## config.mk

```make
export PLATFORM = asap7
export DESIGN_NAME = lcd_480_272_timing_gen
export DESIGN_NICKNAME = d
export VERILOG_FILES = /design/src/rtl/lcd_480_272_timing_gen.sv
export SDC_FILE = /design/constraint.sdc
export NUM_CORES = 1
export LEC_CHECK = 0
export BUFFER_PORTS_ARGS = -buffer_cell BUFx2_ASAP7_75t_R
export CAP_MARGIN = 20
export CORE_MARGIN = 0.75
export CORE_UTILIZATION = 56
export CORNER = WC
export DETAILED_ROUTE_END_ITERATION = 10
export GPL_ROUTABILITY_DRIVEN = 0
export PLACE_DENSITY = 0.81
export SKIP_CTS_REPAIR_TIMING = 1
export SKIP_LAST_GASP = 1
export SYNTH_ARGS = -nofsm -noshare
export SYNTH_HDL_FRONTEND = slang
export SYNTH_SLANG_ARGS = --single-unit
```

## constraint.sdc

```tcl
# times in ps, capacitances in fF
create_clock -name clock -period 679 [get_ports clock]
set_input_delay 101.85 -clock clock [delete_from_list [all_inputs] [get_ports clock]]
set_output_delay 101.85 -clock clock [all_outputs]
set_load 3 [all_outputs]
```

## src/rtl/lcd_480_272_timing_gen.sv

```systemverilog
// Pixel timing generator for the 480x272 RGB LCD: divides the system clock to the
// pixel rate, scans the raster, publishes x/y and registers the colour to the panel pins.
module lcd_480_272_timing_gen #(
    parameter int unsigned CLK_DIV  = 3,
    parameter int unsigned H_ACTIVE = 480,
    parameter int unsigned H_FP     = 2,
    parameter int unsigned H_SYNC   = 41,
    parameter int unsigned H_BP     = 2,
    parameter int unsigned V_ACTIVE = 272,
    parameter int unsigned V_FP     = 2,
    parameter int unsigned V_SYNC   = 10,
    parameter int unsigned V_BP     = 2
) (
    input  logic       clock,
    input  logic       reset,
    output logic [8:0] x,
    output logic [8:0] y,
    input  logic [4:0] red,
    input  logic [5:0] green,
    input  logic [4:0] blue,
    output logic       pixel_strobe,
    output logic       frame_start,
    output logic       lcd_clk,
    output logic       lcd_de,
    output logic       lcd_hsync,
    output logic       lcd_vsync,
    output logic [4:0] lcd_red,
    output logic [5:0] lcd_green,
    output logic [4:0] lcd_blue
);

    localparam int unsigned H_TOTAL = H_ACTIVE + H_FP + H_SYNC + H_BP;
    localparam int unsigned V_TOTAL = V_ACTIVE + V_FP + V_SYNC + V_BP;
    localparam int unsigned DW = (CLK_DIV > 2) ? $clog2(CLK_DIV) : 1;
    localparam int unsigned HW = $clog2(H_TOTAL);
    localparam int unsigned VW = $clog2(V_TOTAL);

    localparam logic [DW-1:0] DIV_LAST = DW'(CLK_DIV - 1);
    localparam logic [DW-1:0] DIV_PRE  = DW'(CLK_DIV - 2);
    localparam logic [DW-1:0] DIV_HALF = DW'(CLK_DIV / 2);
    localparam logic [HW-1:0] H_LAST   = HW'(H_TOTAL - 1);
    localparam logic [HW-1:0] H_ACT    = HW'(H_ACTIVE);
    localparam logic [HW-1:0] HS_START = HW'(H_ACTIVE + H_FP);
    localparam logic [HW-1:0] HS_END   = HW'(H_ACTIVE + H_FP + H_SYNC);
    localparam logic [VW-1:0] V_LAST   = VW'(V_TOTAL - 1);
    localparam logic [VW-1:0] V_ACT    = VW'(V_ACTIVE);
    localparam logic [VW-1:0] VS_START = VW'(V_ACTIVE + V_FP);
    localparam logic [VW-1:0] VS_END   = VW'(V_ACTIVE + V_FP + V_SYNC);

    logic [DW-1:0] div_cnt, div_next;
    logic [HW-1:0] h_cnt, h_next;
    logic [VW-1:0] v_cnt, v_next;
    logic          strobe;
    logic          active, active_next;
    logic          hsync_on, vsync_on;
    logic          last_pixel;

    always_comb begin
        strobe     = (div_cnt == DIV_LAST);
        div_next   = strobe ? '0 : div_cnt + DW'(1);
        h_next     = h_cnt;
        v_next     = v_cnt;
        last_pixel = (h_cnt == H_LAST) && (v_cnt == V_LAST);
        if (strobe) begin
            if (h_cnt == H_LAST) begin
                h_next = '0;
                v_next = (v_cnt == V_LAST) ? '0 : v_cnt + VW'(1);
            end else begin
                h_next = h_cnt + HW'(1);
            end
        end
        active      = (h_cnt < H_ACT) && (v_cnt < V_ACT);
        active_next = (h_next < H_ACT) && (v_next < V_ACT);
        hsync_on    = (h_cnt >= HS_START) && (h_cnt < HS_END);
        vsync_on    = (v_cnt >= VS_START) && (v_cnt < VS_END);
    end

    // pixel_strobe/frame_start are registered one clock early so they line up
    // exactly with div_cnt == CLK_DIV-1, the cycle whose closing edge advances the counters.
    always_ff @(posedge clock or negedge reset) begin
        if (!reset) begin
            div_cnt      <= '0;
            h_cnt        <= '0;
            v_cnt        <= '0;
            x            <= '0;
            y            <= '0;
            lcd_clk      <= 1'b0;
            pixel_strobe <= 1'b0;
            frame_start  <= 1'b0;
            lcd_de       <= 1'b0;
            lcd_hsync    <= 1'b1;
            lcd_vsync    <= 1'b1;
            lcd_red      <= '0;
            lcd_green    <= '0;
            lcd_blue     <= '0;
        end else begin
            div_cnt      <= div_next;
            lcd_clk      <= (div_next >= DIV_HALF);
            pixel_strobe <= (div_cnt == DIV_PRE);
            frame_start  <= (div_cnt == DIV_PRE) && last_pixel;
            h_cnt        <= h_next;
            v_cnt        <= v_next;
            x            <= active_next ? 9'(h_next) : '0;
            y            <= active_next ? 9'(v_next) : '0;
            if (strobe) begin
                lcd_de    <= active;
                lcd_hsync <= !hsync_on;
                lcd_vsync <= !vsync_on;
                lcd_red   <= active ? red   : '0;
                lcd_green <= active ? green : '0;
                lcd_blue  <= active ? blue  : '0;
            end
        end
    end

endmodule

```

==> qor.csv <==
stage,metric,value,unit
drt,drc,0,
yosys,yosys_warnings,1,
sta,finalSetupTns,0,ps
global_route,grt_pass1_vias,2581,
drt,routedWlPerCell,1.617,um
drt,drt_pass1_iterations,3,
sta,clock_skew,10.12,ps
die,ioPinCount,58,
power_and_ir_drop,max-vdd-ir-drop,0.8906,mV
worst_setup_path,critPathLaunch,v_cnt[2]$_DFF_PN0_,
sta,fmax,1.795,GHz
cells_and_area,seq_area,22.74,um2
cells_and_area,multiInputGateArea,13.72,um2
sta,setup-violations-final,0,
sta,slew_headroom,32.49,%
yosys,synth_cell_types,35,
die,num_rows,31,
die,die_h,10.03,um
worst_setup_path,cp-end-kind,flop,
worst_setup_path,r2r_slack,122,ps
worst_setup_path,worstSetupPathType,flop to flop,
sta,maxSlewViolCount,0,
yosys,syn_avg_cell_area,0.1612,um2
sta,max_slew.worst_pin.slew,216.0,ps
worst_setup_path,critPathArrivalTime,625,ps
drt,ant_nets,0,
yosys,yosysSeqAreaShare,55.77,%
drt,drt_iter0_drc,62,
die,initial_core_util,57.47,%
global_route,grt_overflow_total,0,
placed_design,io_buffers,57,
sta,fin_crit_sh,82.06,%
placed_design,dp_hpwl,505.6,um
global_route,grt.total_usage,9.115,%
cells_and_area,drive_above_1_share,33.88,%
clock_network,cts_tree,built,
worst_setup_path,ff2ff_path_depth,7,
cells_and_area,design_area,48.89,um2
worst_setup_path,cp.required,746,ps
job,drv_cap,0,
die,dieArea,100.7,um2
yosys,ys_seq_elements,60,
status,status,"finished, final reports clean",
die,die_w,10.03,um
sta,period_needed,557.2,ps
cells_and_area,syn_to_final_growth,19.88,%
yosys,synth_area,40.78,um2
drt,viasPerCell,6.266,
sta,rsz0062_at_grt,false,
power_and_ir_drop,p_leak,483.6,nW
cells_and_area,final_nets,379,
worst_setup_path,rr_startpoint,v_cnt[2]$_DFF_PN0_,
cells_and_area,nFillCells,383,
worst_setup_path,endpoint,y[8]$_DFF_PN0_,
global_route,grt_first_pass_wirelength,1150,um
power_and_ir_drop,total_power,0.1176,mW
drt,drt_wl_total,692,um
cells_and_area,final_core_util,68.89,%
sta,hold_viol_final,0,
global_route,grt_max_degree,46,
placed_design,dpl_cell_area,47.39,um2
cells_and_area,antenna_cells,0,
clock_network,cts_buffers,9,
cells_and_area,final_cell_mix,"BUFx2 (68), DFFASRHQNx1 (60), TIEHIx1 (60)",
die,coreArea,70.96,um2
cells_and_area,final_common_cell,BUFx2,
clock_network,cts_sinks,60,
clock_network,htree_levels,3,
clock_network,cts_root_buffer,BUFx2,
worst_setup_path,crit_fanout,18,
worst_setup_path,start_kind,flop,
clock_network,clk_path_buf_depth,2,
min_path,hp-class,primary input to flop,
clock_network,clkTransAtPathRegs,51,ps
power_and_ir_drop,power_per_cell_area,2406,nW/um2
clock_network,clk_latency,95,ps
yosys,synth_cells,253,
worst_setup_path,reg2reg_to,y[8]$_DFF_PN0_,
drt,vias,2682,
flip-flops by register name, indices dropped and copies added (netlist names):
signal and count:
x 9, div_cnt 2, lcd_green 6, lcd_clk 1, h_cnt 10, lcd_red 5, y 9, v_cnt 9
lcd_vsync 1, lcd_blue 5, lcd_hsync 1, frame_start 1, lcd_de 1
layout make-up:
type,instances,share of cell area [%]
clock inverter,3,0.4474
tie,60,5.368
clock buffer,13,2.625
timing repair buffer,59,8.828
multi-input combinational,122,28.06
inverter,49,4.444
tap,62,3.698
sequential,60,46.53
kinds of logic after synthesis:
group                     count (synthesis)  synth area share (%)
DFF                                      60                 55.77
AOI/OAI and AO/OA                        46                 13.80
buffers and inverters                    70                 10.48
and+or+nand+nor                          65                 15.48
other                                     1                0.1073
xor gates and xnor gates                 11                 4.362
per-layer routing:
layer | share of wire (%) | vias up | GRT usage [%] | wire length (um)
M6 | 0 | 0 | 0 | 0
M5 | 7.1 | 0 | 4.817 | 49
M7 | 0 | - | 0 | 0
M3 | 50 | 189 | 17.62 | 347
M1 | - | 984 | - | -
M4 | 9.4 | 59 | 2.820 | 65
M2 | 33 | 1450 | 19.91 | 231
stage by stage:
step / hold WS [ps] / std cells / setup slack, ps
final: 25.95 / 428 / 121.8
after floorplan: 59.01 / 312 / 128.4
after CTS: 26.27 / 428 / 122.5
after detailed placement: 94.72 / 412 / 127.3
after global placement: 94.83 / 412 / 132.3
after global routing: 18.67 / 428 / 103.0
worst min path at each step:
stage	cells past startpoint	slack, ps	to	start
after global routing	2	19	lcd_red[1]$_DFFE_PN0P_	red[1]
final	2	26	lcd_green[0]$_DFFE_PN0P_	green[0]
after floorplan	0	59	lcd_hsync$_DFFE_PN1P_	reset
after detailed placement	0	95	lcd_clk$_DFF_PN0_	div_cnt[1]$_DFF_PN0_
after CTS	2	26	lcd_green[2]$_DFFE_PN0P_	green[2]
after global placement	0	95	lcd_clk$_DFF_PN0_	div_cnt[1]$_DFF_PN0_
synthesized netlist by cell type:
master | number | share of area [%]
DFFASRHQNx1 | 60 | 56
AND4x2 | 1 | 0.29
BUFx5 | 1 | 0.29
AO31x2 | 1 | 0.57
BUFx3 | 1 | 0.21
AOI22x1 | 2 | 0.72
XNOR2x2 | 1 | 0.39
OR2x4 | 2 | 0.57
AND3x1 | 13 | 2.8
NAND3x1 | 3 | 1.2
OR4x1 | 1 | 0.25
BUFx2 | 12 | 2.1
AO21x1 | 3 | 0.64
OR2x2 | 4 | 0.86
OA211x2 | 14 | 4.0
NOR2x1 | 5 | 1.1
OA21x2 | 5 | 1.3
AO22x1 | 16 | 5.1
AND2x4 | 1 | 0.36
AND4x1 | 3 | 0.75
OR4x2 | 1 | 0.29
AOI21x1 | 1 | 0.29
OR5x1 | 6 | 1.7
XNOR2x1 | 1 | 0.43
OA22x2 | 1 | 0.36
AND2x2 | 6 | 1.3
AO21x2 | 1 | 0.25
BUFx6f | 7 | 2.5
INVx1 | 47 | 5.0
INVx2 | 2 | 0.29
OR3x1 | 12 | 2.6
NAND2x1 | 7 | 1.5
XOR2x2 | 9 | 3.5
OAI21x1 | 2 | 0.57
TIEHIx1 | 1 | 0.11
where the power goes:
group | leakage (nW) | internal, mW | switching [mW] | total [mW]
combinational | 332 | 0.00288 | 0.00599 | 0.00921
clock | 23.5 | 0.0254 | 0.0290 | 0.0545
sequential | 128 | 0.0534 | 0.000331 | 0.0539
critical path: stages, from the launching register on:
cell,delay (ps)
DFFASRHQNx1,128
OR5x1,98
OR3x1,55
OR5x1,81
XNOR2x1,35
AO21x2,73
INVx2,23
AND3x1,38
(Power assumes the default switching activity.)
